File: config.mk
export PLATFORM = ihp-sg13g2
export DESIGN_NAME = lsu_bus_master
export DESIGN_NICKNAME = d
export VERILOG_FILES = /design/src/rtl/lsu_pkg.sv /design/src/rtl/lsu_lane_align.sv /design/src/rtl/lsu_bus_master.sv
export SDC_FILE = /design/constraint.sdc
export NUM_CORES = 1
export LEC_CHECK = 0
export BUFFER_PORTS_ARGS = -buffer_cell sg13g2_buf_2
export CORE_ASPECT_RATIO = 1.5
export CORE_MARGIN = 17
export CORE_UTILIZATION = 55
export CTS_CLUSTER_DIAMETER = 150
export CTS_CLUSTER_SIZE = 5
export DETAILED_ROUTE_END_ITERATION = 6
export GPL_ROUTABILITY_DRIVEN = 0
export PLACE_DENSITY = 0.88
export SLEW_MARGIN = 20
export SYNTH_ARGS = -nofsm -noshare
export SYNTH_HDL_FRONTEND = slang
export SYNTH_SLANG_ARGS = --single-unit
File: constraint.sdc
create_clock -name clk -period 3.4 [get_ports clk]
set_clock_uncertainty 0.1 [all_clocks]
set_input_delay 0.51 -clock clk [delete_from_list [all_inputs] [get_ports clk]]
set_output_delay 0.51 -clock clk [all_outputs]
set_load 0.1 [all_outputs]
File: src/rtl/lsu_pkg.sv
// Shared definitions for the load/store bus master.
//   SIZE_*        access size encodings carried on req_size
//   lsu_state_t   FSM states (IDLE, ACCESS, RESP)
//   is_misaligned natural-alignment check for a size and the low address bits
package lsu_pkg;

  localparam logic [1:0] SIZE_B = 2'd0;
  localparam logic [1:0] SIZE_H = 2'd1;
  localparam logic [1:0] SIZE_W = 2'd2;
  localparam logic [1:0] SIZE_D = 2'd3;

  typedef enum logic [1:0] {
    IDLE   = 2'd0,
    ACCESS = 2'd1,
    RESP   = 2'd2
  } lsu_state_t;

  function automatic logic is_misaligned(input logic [1:0] size, input logic [2:0] addr_lo);
    case (size)
      SIZE_H:  return addr_lo[0];
      SIZE_W:  return addr_lo[1:0] != 2'b00;
      SIZE_D:  return addr_lo != 3'b000;
      default: return 1'b0;
    endcase
  endfunction

endpackage

File: src/rtl/lsu_lane_align.sv
// Combinational byte-lane steering for the load/store bus master.
//   size, offset   access size and byte offset within the bus word
//   is_unsigned    loads: zero-extend instead of sign-extend
//   wdata          right-justified store data
//   rdata          raw bus read data
//   byte_enable    active lanes for the access
//   write_data     store data replicated at every size granule
//   load_data      addressed lanes extracted and extended to XLEN
module lsu_lane_align
  import lsu_pkg::*;
#(
  parameter int unsigned XLEN = 64
) (
  input  logic [1:0]                 size,
  input  logic                       is_unsigned,
  input  logic [$clog2(XLEN/8)-1:0]  offset,
  input  logic [XLEN-1:0]            wdata,
  input  logic [XLEN-1:0]            rdata,
  output logic [XLEN/8-1:0]          byte_enable,
  output logic [XLEN-1:0]            write_data,
  output logic [XLEN-1:0]            load_data
);

  localparam int unsigned NB = XLEN / 8;

  logic [3:0]      gran;
  logic [XLEN-1:0] shifted;
  logic            sign;

  always_comb begin
    gran = 4'd1;
    case (size)
      SIZE_B:  gran = 4'd1;
      SIZE_H:  gran = 4'd2;
      SIZE_W:  gran = 4'd4;
      default: gran = 4'd8;
    endcase
    if (gran > 4'(NB)) gran = 4'(NB);
  end

  // gran is a power of two, so masking with gran-1 picks the source byte
  // of the granule each lane repeats.
  always_comb begin
    byte_enable = '0;
    write_data  = '0;
    for (int unsigned i = 0; i < NB; i++) begin
      byte_enable[i]       = (i >= 32'(offset)) && (i < 32'(offset) + 32'(gran));
      write_data[8*i +: 8] = wdata[8*(i & 32'(gran - 4'd1)) +: 8];
    end
  end

  always_comb begin
    shifted = rdata >> {offset, 3'b000};
    case (size)
      SIZE_B:  sign = shifted[7];
      SIZE_H:  sign = shifted[15];
      SIZE_W:  sign = shifted[31];
      default: sign = shifted[XLEN-1];
    endcase
    sign      = sign & ~is_unsigned;
    load_data = '0;
    for (int unsigned i = 0; i < XLEN; i++) begin
      load_data[i] = (i < 8 * 32'(gran)) ? shifted[i] : sign;
    end
  end

endmodule

File: src/rtl/lsu_bus_master.sv
// Multi-cycle load/store bus master between the EXE stage and the bus decoder.
// Takes one request at a time, drives a wait-state tolerant bus with byte
// enables and returns extended load data or an error.
//   clk, reset            clock; asynchronous active-low reset
//   req_*                 request from EXE (accepted only while req_ready)
//   rsp_valid/rdata/err   one-cycle response pulse
//   busy                  inverse of req_ready
//   bus_*                 registered bus strobes, address, lanes; bus_ready ends an access
module lsu_bus_master
  import lsu_pkg::*;
#(
  parameter int unsigned XLEN    = 64,
  parameter int unsigned ADDR_W  = 64,
  parameter int unsigned TIMEOUT = 255
) (
  input  logic                clk,
  input  logic                reset,
  input  logic                req_valid,
  output logic                req_ready,
  input  logic                req_we,
  input  logic [1:0]          req_size,
  input  logic                req_unsigned,
  input  logic [ADDR_W-1:0]   req_addr,
  input  logic [XLEN-1:0]     req_wdata,
  output logic                rsp_valid,
  output logic [XLEN-1:0]     rsp_rdata,
  output logic                rsp_err,
  output logic                busy,
  output logic [ADDR_W-1:0]   bus_address,
  output logic [XLEN-1:0]     bus_write_data,
  output logic [XLEN/8-1:0]   bus_byte_enable,
  output logic                bus_write_enable,
  output logic                bus_read_enable,
  input  logic [XLEN-1:0]     bus_read_data,
  input  logic                bus_ready
);

  localparam int unsigned NB    = XLEN / 8;
  localparam int unsigned OFF_W = $clog2(NB);

  lsu_state_t          state_q, state_d;
  logic [ADDR_W-1:0]   addr_q, addr_d;
  logic [XLEN-1:0]     wdata_q, wdata_d;
  logic [NB-1:0]       be_q, be_d;
  logic                we_q, we_d;
  logic                re_q, re_d;
  logic                rsp_valid_q, rsp_valid_d;
  logic [XLEN-1:0]     rsp_rdata_q, rsp_rdata_d;
  logic                rsp_err_q, rsp_err_d;
  logic [1:0]          size_q, size_d;
  logic                uns_q, uns_d;
  logic [OFF_W-1:0]    off_q, off_d;
  logic [31:0]         tcount_q, tcount_d;

  logic [1:0]          al_size;
  logic [OFF_W-1:0]    al_off;
  logic [NB-1:0]       al_be;
  logic [XLEN-1:0]     al_wdata;
  logic [XLEN-1:0]     al_load;
  logic                err_at_accept;

  // One aligner serves both directions: in IDLE it sees the incoming request
  // (store lanes), during ACCESS the latched request (load extraction).
  assign al_size = (state_q == IDLE) ? req_size : size_q;
  assign al_off  = (state_q == IDLE) ? req_addr[OFF_W-1:0] : off_q;

  lsu_lane_align #(.XLEN(XLEN)) u_align (
    .size        (al_size),
    .is_unsigned (uns_q),
    .offset      (al_off),
    .wdata       (req_wdata),
    .rdata       (bus_read_data),
    .byte_enable (al_be),
    .write_data  (al_wdata),
    .load_data   (al_load)
  );

  assign err_at_accept = is_misaligned(req_size, req_addr[2:0]) ||
                         ((XLEN == 32) && (req_size == SIZE_D));

  always_comb begin
    state_d     = state_q;
    addr_d      = addr_q;
    wdata_d     = wdata_q;
    be_d        = be_q;
    we_d        = we_q;
    re_d        = re_q;
    size_d      = size_q;
    uns_d       = uns_q;
    off_d       = off_q;
    tcount_d    = tcount_q;
    rsp_valid_d = 1'b0;
    rsp_rdata_d = '0;
    rsp_err_d   = 1'b0;

    case (state_q)
      IDLE: begin
        tcount_d = '0;
        if (req_valid) begin
          size_d = req_size;
          uns_d  = req_unsigned;
          off_d  = req_addr[OFF_W-1:0];
          if (err_at_accept) begin
            state_d     = RESP;
            rsp_valid_d = 1'b1;
            rsp_err_d   = 1'b1;
          end else begin
            state_d = ACCESS;
            addr_d  = {req_addr[ADDR_W-1:OFF_W], {OFF_W{1'b0}}};
            wdata_d = req_we ? al_wdata : '0;
            be_d    = al_be;
            we_d    = req_we;
            re_d    = ~req_we;
          end
        end
      end
      ACCESS: begin
        // bus_ready takes priority over an expiring timeout in the same cycle.
        if (bus_ready) begin
          state_d     = RESP;
          we_d        = 1'b0;
          re_d        = 1'b0;
          be_d        = '0;
          rsp_valid_d = 1'b1;
          rsp_rdata_d = re_q ? al_load : '0;
        end else if ((TIMEOUT != 0) && (tcount_q + 32'd1 == 32'(TIMEOUT))) begin
          state_d     = RESP;
          we_d        = 1'b0;
          re_d        = 1'b0;
          be_d        = '0;
          rsp_valid_d = 1'b1;
          rsp_err_d   = 1'b1;
        end else begin
          tcount_d = tcount_q + 32'd1;
        end
      end
      RESP:    state_d = IDLE;
      default: state_d = IDLE;
    endcase
  end

  always_ff @(posedge clk or negedge reset) begin
    if (!reset) begin
      state_q     <= IDLE;
      addr_q      <= '0;
      wdata_q     <= '0;
      be_q        <= '0;
      we_q        <= 1'b0;
      re_q        <= 1'b0;
      rsp_valid_q <= 1'b0;
      rsp_rdata_q <= '0;
      rsp_err_q   <= 1'b0;
      size_q      <= '0;
      uns_q       <= 1'b0;
      off_q       <= '0;
      tcount_q    <= '0;
    end else begin
      state_q     <= state_d;
      addr_q      <= addr_d;
      wdata_q     <= wdata_d;
      be_q        <= be_d;
      we_q        <= we_d;
      re_q        <= re_d;
      rsp_valid_q <= rsp_valid_d;
      rsp_rdata_q <= rsp_rdata_d;
      rsp_err_q   <= rsp_err_d;
      size_q      <= size_d;
      uns_q       <= uns_d;
      off_q       <= off_d;
      tcount_q    <= tcount_d;
    end
  end

  assign req_ready        = (state_q == IDLE);
  assign busy             = ~req_ready;
  assign rsp_valid        = rsp_valid_q;
  assign rsp_rdata        = rsp_rdata_q;
  assign rsp_err          = rsp_err_q;
  assign bus_address      = addr_q;
  assign bus_write_data   = wdata_q;
  assign bus_byte_enable  = be_q;
  assign bus_write_enable = we_q;
  assign bus_read_enable  = re_q;

endmodule
* Word level (Yosys, flattened, before mapping) *
Cells that the tools add are included.

storage, ports and cells
  register bits = 241
  output and inout bits = 206

cells by class
  $add $sub $neg = 3
  order comparisons = 80
  equality and inequality tests = 12
  shift operators = 8
  mux-type cells = 102
  bitwise logic cells = 5
  reduce and logical (&&, ||, !) cells = 17

operators with widths
  operator                                                     count
  two-way mux 64 bit                                           4
  indexed part select 64 x 7 -> 8 bit                          4
  less-than comparator 6 x 7 -> 1 bit (first input constant)   32
  indexed part select 64 x 6 -> 8 bit                          2
  less-than comparator 5 x 7 -> 1 bit (first input constant)   16
  two-way mux 1 bit                                            75
  two-way mux 32 bit                                           2
  case mux 32 bit (2 select lines)                             1
  indexed part select 64 x 5 -> 8 bit                          1
  right shift 64 x 6 -> 64 bit                                 1
  less-than comparator 4 x 7 -> 1 bit (first input constant)   8
  adder 32 x 1 -> 32 bit (second input constant)               1
  == test 32 x 8 -> 1 bit (second input constant)              1
  less-than comparator 3 x 32 -> 1 bit (first input constant)  1
  two-way mux 8 bit                                            4
  less-than comparator 3 x 7 -> 1 bit (first input constant)   4
  case mux 8 bit (2 select lines)                              1
  less-than comparator 3 x 5 -> 1 bit (first input constant)   3
  less-than comparator 1 x 7 -> 1 bit (first input constant)   2
  less-than comparator 2 x 7 -> 1 bit (first input constant)   2
  case mux 4 bit (3 select lines)                              1
  less-than comparator 1 x 5 -> 1 bit (first input constant)   2
  less-than comparator 2 x 5 -> 1 bit (first input constant)   2
  two-way mux 2 bit                                            5
  other kinds (24)                                             52

* Longest topological paths before layout *
Gate-level depths: netlist of run 1.

  word-level depth = 12
  depth in mapped cells = 14
  depth with buffers taken out = 8

* Hierarchy *
Synthesis of run 1 repeated with hierarchy kept, for this count alone.

second synthesis, totals
  cell total of the unflattened synthesis = 1343
  area total of the unflattened synthesis = 23699.1 sq um

by module, submodules not included
  module          instances  cells each  area an instance (sq um)
  lsu_bus_master  1          942         18760.5
  lsu_lane_align  1          401         4938.5

* Worst setup path before layout of run 1 *
Ideal clock, no wire load.

  kind = in2reg
  from = input port req_addr[0]
  to = register rsp_rdata_q[30] (netlist: rsp_rdata[30])
  data arrival time = 1.764 ns
  slack = 1.398 ns
  stages on the path = 10
  path through = buf_1 mux2_1 buf_4 mux4_1 mux2_1 a221oi_1 o21ai_1 buf_4 buf_16 a221oi_1

on the way
  longest elaborated chain between the ends = 8

RTL lines
  item                             RTL line               text
  start, declared                  lsu_bus_master.sv:23   input logic [ADDR_W-1:0] req_addr,
  two-way mux 3 bit *              lsu_bus_master.sv:65   assign al_off = (state_q == IDLE) ? req_addr[OFF_W-1:0] : off_q;
  right shift 64 x 6 -> 64 bit *   lsu_lane_align.sv:53   shifted = rdata >> {offset, 3'b000};
  case mux 1 bit (3 select lines)  lsu_lane_align.sv:54   case (size)
  bitwise AND 1 bit                lsu_lane_align.sv:60   sign = sign & ~is_unsigned;
  two-way mux 1 bit *              lsu_lane_align.sv:63   load_data[i] = (i < 8 * 32'(gran)) ? shifted[i] : sign;
  two-way mux 64 bit *             lsu_bus_master.sv:125  rsp_rdata_d = re_q ? al_load : '0;
  two-way mux 64 bit *             lsu_bus_master.sv:119  if (bus_ready) begin
  two-way mux 64 bit *             lsu_bus_master.sv:96   case (state_q)
  via rsp_rdata_d[30]              lsu_bus_master.sv:48   logic [XLEN-1:0] rsp_rdata_q, rsp_rdata_d;
  end signal, assigned             lsu_bus_master.sv:165  rsp_rdata_q <= rsp_rdata_d;
  end, declared                    lsu_bus_master.sv:48

The timed path passes the listed nets; every way through them passes the cells marked *.
A chain may end at the register's enable or synchronous reset.

* Worst setup path after layout of run 1 *
  from = register state_q[1]
  to = register rsp_rdata_q[58] (netlist: rsp_rdata[58])

on the way
  longest elaborated chain between the ends = 11
  elaborated cells on any way between the ends = 18
  those cells by class = 2 x order compare; 3 x eq/ne; 1 x shift; 9 x mux; 1 x bitwise; 2 x reduce/logical

RTL lines
  item                                         RTL line                                    text
  start, declared                              lsu_bus_master.sv:41                        lsu_state_t state_q, state_d;
  start signal, assigned                       lsu_bus_master.sv:158                       state_q <= state_d;
  zero test 2 bit                              lsu_bus_master.sv:64, lsu_bus_master.sv:65
  two-way mux 2 bit                            lsu_bus_master.sv:64                        assign al_size = (state_q == IDLE) ? req_size : size_q;
  == test 2 bit, or another cell as far along  lsu_lane_align.sv:32, lsu_lane_align.sv:54
  case mux 4 bit (3 select lines)              lsu_lane_align.sv:32                        case (size)
  > comparator 4 bit                           lsu_lane_align.sv:38                        if (gran > 4'(NB)) gran = 4'(NB);
  two-way mux 4 bit                            lsu_lane_align.sv:38
  less-than comparator 6 x 7 -> 1 bit          lsu_lane_align.sv:63
  two-way mux 1 bit                            lsu_lane_align.sv:63
  two-way mux 64 bit                           lsu_bus_master.sv:125
  two-way mux 64 bit                           lsu_bus_master.sv:119
  two-way mux 64 bit *                         lsu_bus_master.sv:96
  via rsp_rdata_d[58]                          lsu_bus_master.sv:48

Marks and branches as above.

==> flow_summary.yaml, run 1 <==
timing:
  drv_fanout: 0
  finalHoldViolations: 0
  fmax_mhz: 379
  post-route-period-util_pct: 77.6
  slew_violations: 0
  rsz0062_at_grt: "no"
  setup_violations: 0
  tightest_slew_ns: 0.684
  min_period_ns: 2.64
  max_slew_margin_pct: 72.7
  final.setup.tns_ns: 0
synth:
  synth-seq-cells: 241
  synth_xor_area_share_pct: 0.0613
  synthMuxAreaShare_pct: 16.1
  syn_avg_cell_area_um2: 17.9
  yosys.area_share.simple_pct: 14.0
  seq_area_frac_synth_pct: 49.9
  netlist_area_um2: 23700
  synth.distinct_cells: 35
  synth_warnings: 1
  synth_compound_area_share_pct: 12.1
  synth_flop_cell: "dfrbpq_1"
  syn_inst: 1319
  synth_comb_area_leader: "multiplexers"
critical_path:
  worst_setup_path_start_kind: "register"
  required_ns: 3.48
  path_cells: "nor2_2 > inv_8 > buf_1 > mux2_1 > buf_1 > mux4_1 > mux2_1 > a221oi_1 > o21ai_1 > buf_1 > buf_1 > a21oi_1"
  worstSetupPathType: "register to register"
  cp_max_fo: 8
  end_kind: "register"
  path_common_cell: "buf_1"
  cp_slowest_cell: "o21ai_1"
  crit_path_max_incr_delay_ns: 0.30
  cp.arrival_ns: 2.72
cells_and_area:
  num_antenna_cells: 0
  syn_to_final_growth_pct: 26.7
  final_layout_size_suffix_gt1_share_pct: 26.3
  final_cell_mix: "buf_2, dfrbpq_1, buf_1"
  nets: 2016
  mostFrequentLayoutCell: "buf_2"
  final_cells: 1823
routing:
  wl_metal2_um: 33800
  vias_per_cell: 7.06
  wire_per_inst_um: 37.1
  wl_um: 67600
  drt.antenna.violating_nets: 0
  wl_metal3_um: 26700
  drc: 0
  vias: 12864
  drt_iter0_drc: 1269
  metal4WireLength_um: 7030
  top_layer: "Metal5"
  drt_pass1_iterations: 5
floorplan:
  die_h_um: 288
  initial_core_util_pct: 56.1
  die_x_um: 203
  die_area_um2: 58600
  nWellTaps: 0
  io_pins: 406
  core-area_um2: 42200
  rows: 66
cts:
  path_clk_slew_ns: 0.02
  post_cts_resized: 0
  clk_path_buf_depth: 3
  clock-sinks: 241
  htreeDepth: 3
  postCtsSetupRepairBufs: 0
  cts_tree: "built"
  cts_hold_buf: 0
  root_buffer: "buf_8"
  cts_made_buffers: 58
  clk_latency_ns: 0.33
global_route:
  grt_pass1_wl_um: 98500
  grt_pass1_vias: 12211
  track_usage_pct: 14.8
  antenna_found_initial: 0
  grt_max_degree: 9
  grt_overflow_total: 0
run_status:
  status: "finished clean"
place:
  io_buffers: 402
  dp_cells: 1756
  hpwl_um: 51400
power:
  cellPowerDensity_nw_per_um2: 434
  ir_worst_vdd_v: 0.00702
  leakage_nw: 1030
worst_hold_path:
  hold_path_class: "register to register"
flow_run:
  maxCapViolations: 0
-- kinds of logic (layout without fill, tap and decap cells) --
| group | count (synthesis) | count (layout) |
|---|---|---|
| and+or+nand+nor | 378 | 378 |
| AOI/OAI and AO/OA | 285 | 285 |
| DFF | 241 | 241 |
| buffers and inverters | 226 | 728 |
| muxes | 187 | 187 |
| other | 1 | 3 |
| xor gates and xnor gates | 1 | 1 |
-- flip-flops by register name, summed over array words and instances (netlist names) --
| signal | cells |
|---|---|
| bus_write_enable | 1 |
| uns_q | 1 |
| bus_address | 61 |
| tcount_q | 32 |
| state_q | 2 |
| rsp_err | 1 |
| bus_byte_enable | 8 |
| bus_read_enable | 1 |
| off_q | 3 |
| bus_write_data | 64 |
| size_q | 2 |
| rsp_rdata | 64 |
| rsp_valid | 1 |
-- path summary, 6_finish.rpt --
| kind | start | slack [ns] | endpoint | depth (start not counted) |
|---|---|---|---|---|
| max in group asynchronous | reset | 1.78 | bus_address[12] | 5 |
| min in group asynchronous | reset | 0.36 | rsp_rdata[27] | 1 |
| hold / removal | bus_write_data[62] | 0.18 | bus_write_data[62] | 2 |
| setup reg to reg | state_q[1] | 0.76 | rsp_rdata[58] | 12 |
| setup / recovery | state_q[1] | 0.76 | rsp_rdata[58] | 12 |
| hold reg to reg | bus_write_data[62] | 0.18 | bus_write_data[62] | 2 |
-- report_power, final --
group	switching (mW)	internal [mW]
clock	1.07	2.58
sequential	0.263	4.67
combinational	3.26	1.16
-- per-layer routing --
| metal | up-vias | global-route usage, % |
|---|---|---|
| Metal3 | 870 | 20.1 |
| Metal4 | 17 | 2.67 |
| Metal1 | 5844 | - |
| Metal2 | 6133 | 38.8 |
| Metal5 | - | 0 |
-- worst max-delay path, delay by kind of cell (launching register included) --
kind,cells,cell delay [ns]
buffers and inverters,5,0.77
flip-flops,1,0.22
AND/OR/NAND/NOR,1,0.14
multiplexers,3,0.61
AO/OA/AOI/OAI,3,0.64
-- synthesized netlist by cell type, types with 3 or more instances --
library cell / n / area (um2)
nor2b_1: 16 / 145
or4_1: 6 / 87.1
nand3b_1: 4 / 50.8
dfrbpq_1: 241 / 11800
mux2_1: 166 / 3010
nand4_1: 18 / 196
nor2_2: 3 / 32.7
nand3_1: 64 / 581
or3_1: 4 / 50.8
buf_4: 14 / 203
mux4_1: 21 / 800
nor4_2: 3 / 65.3
and4_1: 5 / 72.6
a21oi_2: 3 / 43.5
nand2_1: 140 / 1020
a22oi_1: 66 / 716
buf_2: 33 / 299
nor4_1: 12 / 131
buf_16: 3 / 136
buf_8: 5 / 118
nor3_1: 18 / 163
nor2_1: 35 / 254
or2_1: 3 / 27.2
nand2b_1: 29 / 263
inv_1: 88 / 479
and2_1: 16 / 145
a221oi_1: 21 / 305
a21oi_1: 90 / 816
buf_1: 82 / 595
o21ai_1: 95 / 862
a21o_1: 10 / 127
-- final cells by class --
cell class,instances,area (um2)
clock buffer,66,2780
clock inverter,1,5.44
fill,1711,12200
inverter,89,497
multi-input combinational,851,10000
sequential,241,11800
tie,3,21.8
timing repair buffer,572,4880
-- per-stage QoR --
step	utilization [%]	instance area [um2]	hold WS, ns	total power [mW]	worst slack, ns
after detailed placement	64.6	27200	0.178	9.26	0.769
after global routing	71.2	30000	0.198	13.3	0.657
after floorplan	-	23700	0.172	8.27	1.40
after global placement	64.6	27200	0.174	9.18	0.845
final	71.2	30000	0.182	13.0	0.761
after CTS	71.2	30000	0.185	13.0	0.814
Power figures use the tool's default switching activity.
==> run 2: changes to the inputs <==
--- a/config.mk
+++ b/config.mk
@@ -8,12 +8,12 @@
 export BUFFER_PORTS_ARGS = -buffer_cell sg13g2_buf_2
 export CORE_ASPECT_RATIO = 1.5
 export CORE_MARGIN = 17
-export CORE_UTILIZATION = 55
+export CORE_UTILIZATION = 49
 export CTS_CLUSTER_DIAMETER = 150
 export CTS_CLUSTER_SIZE = 5
 export DETAILED_ROUTE_END_ITERATION = 6
 export GPL_ROUTABILITY_DRIVEN = 0
-export PLACE_DENSITY = 0.88
+export PLACE_DENSITY = 0.83
 export SLEW_MARGIN = 20
 export SYNTH_ARGS = -nofsm -noshare
 export SYNTH_HDL_FRONTEND = slang
==> constraint.sdc (replaced) <==
create_clock -name clk -period 2.4 [get_ports clk]
set_clock_uncertainty 0.1 [all_clocks]
set_input_delay 0.36 -clock clk [delete_from_list [all_inputs] [get_ports clk]]
set_output_delay 0.36 -clock clk [all_outputs]
set_load 0.1 [all_outputs]
==> run 2 against run 1 <==
Net effect:
- global-route usage shrank 1.3 points
- clock power increased by 41%
- maximum frequency grew 14%
- routed wire length up 1.4%
- combinational power rose by 43%
- sequential share of layout area shrank 0.34 points
- hold slack lost 0.060 ns
- critical endpoint is now rsp_rdata[52]
- largest cell class unchanged
- largest power group unchanged
==> flow_summary.yaml, run 2 (synthesized netlist as in run 1, its figures left out) <==
routing:
  wire_per_inst_um: 37.2
  wl_metal2_um: 35900
  drt.antenna.violating_nets: 0
  drt_pass1_iterations: 5
  top_layer: "Metal5"
  vias_per_cell: 6.96
  drc: 0
  drt_iter0_drc: 1107
  metal4WireLength_um: 5440
  vias: 12836
  wl_metal3_um: 27200
  wl_um: 68600
critical_path:
  required_ns: 2.50
  cp_max_fo: 8
  worst_setup_path_start_kind: "register"
  end_kind: "register"
  worstSetupPathType: "register to register"
  cp.arrival_ns: 2.42
floorplan:
  nWellTaps: 0
  core-area_um2: 47400
  io_pins: 406
  die_h_um: 303
  initial_core_util_pct: 50.0
  die_area_um2: 64700
  die_x_um: 213
  rows: 70
power:
  ir_worst_vdd_v: 0.00713
  switching_share_pct: 35.3
  combPwrFrac_pct: 34.2
  clkPwrFrac_pct: 28.0
  cellPowerDensity_nw_per_um2: 610
  p_sw_mw: 6.51
  internal_power_mw: 11.9
  pwr-share-seq_pct: 37.8
  leakage_nw: 1330
global_route:
  grt_pass1_vias: 12214
  grt_pass1_wl_um: 99700
  track_usage_pct: 13.5
  grt_overflow_total: 0
  grt_max_degree: 9
  antenna_found_initial: 0
cells_and_area:
  nets: 2037
  syn_to_final_growth_pct: 27.8
  post-route-cell-area_um2: 30300
  num_antenna_cells: 0
  mostFrequentLayoutCell: "buf_2"
  final_layout_size_suffix_gt1_share_pct: 27.4
  final_cell_mix: "buf_2, dfrbpq_1, mux2_1, buf_1, nand2_1"
timing:
  min_period_ns: 2.32
  max_slew_margin_pct: 81.4
  hold_ws_ns: 0.122
  finalHoldViolations: 0
  tightest_slew_ns: 0.467
  fmax_mhz: 430
  setup_violations: 0
  post-route-period-util_pct: 96.8
  drv_fanout: 0
  slew_violations: 0
cts:
  clk_latency_ns: 0.33
  clk_path_buf_depth: 3
  path_clk_slew_ns: 0.03
  cts_tree: "built"
  cts_made_buffers: 58
  htreeDepth: 3
  root_buffer: "buf_8"
  clock-sinks: 241
place:
  hpwl_um: 51500
  io_buffers: 402
  dpl_cell_area_um2: 27400
flow_run:
  maxCapViolations: 0
run_status:
  status: "finished clean"
worst_hold_path:
  hold_path_class: "primary input to register"
-- run 2: worst paths after layout --
kind / endpoint / cells past startpoint / from / slack [ns]
min in group asynchronous: size_q[0] / 1 / reset / 0.23
max reg2reg: rsp_rdata[52] / 11 / state_q[0] / 0.08
max in group asynchronous: bus_address[60] / 5 / reset / 1.21
min: bus_address[22] / 2 / req_addr[22] / 0.12
min reg2reg: bus_write_data[57] / 2 / bus_write_data[57] / 0.18
max: rsp_rdata[52] / 11 / state_q[0] / 0.08
-- run 2: metrics by stage --
| step | util (%) | TNS [ns] | setup WS, ns | power [mW] | instances |
|---|---|---|---|---|---|
| final | 63.9 | 0 | 0.0762 | 18.5 | 1844 |
| after global routing | 63.9 | -0.0230 | -0.00887 | 18.9 | 1844 |
| after CTS | 63.8 | 0 | 0.0930 | 18.4 | 1840 |
| after detailed placement | 57.9 | 0 | 0.120 | 13.1 | 1773 |
| after global placement | 57.9 | 0 | 0.176 | 13.0 | 1773 |
| after floorplan | - | 0 | 0.472 | 11.7 | 1321 |
-- run 2: routing by layer --
layer / GRT usage, % / up-vias
Metal1: - / 5902
Metal2: 36.0 / 6167
Metal3: 18.4 / 748
Metal4: 1.36 / 19
Metal5: 0 / -
-- run 2: repair_timing --
action / CTS / global route
endpoints found under the setup margin: 0 / 25
setup buffers: 0 / 4
hold buffers: 0 / 0
gates resized for setup: 0 / 2
-- run 2: worst max-delay path: stages, from the launching register on --
cell and delay [ns]:
dfrbpq_1 0.26, nor2_2 0.11, inv_8 0.04, buf_1 0.20
mux2_2 0.29, and2_1 0.16, a221oi_1 0.23, a221oi_1 0.15
o21ai_1 0.14, buf_1 0.21, buf_1 0.21, a21oi_1 0.10
-- run 2: power by group through the flow --
stage / Clock, mW / Sequential, mW / Combinational, mW
global placement: 0 / 6.93 / 6.11
floorplan: 0 / 9.72 / 2.00
detailed placement: 0 / 6.96 / 6.18
CTS: 5.15 / 6.97 / 6.27
finish: 5.16 / 6.98 / 6.31
global route: 5.31 / 7.04 / 6.55
-- run 2: layout make-up --
type | count | area (um2)
clock buffer | 66 | 2780
clock inverter | 1 | 5.44
fill | 2190 | 17100
inverter | 89 | 497
multi-input combinational | 851 | 10000
sequential | 241 | 11800
tie | 3 | 21.8
timing repair buffer | 593 | 5140
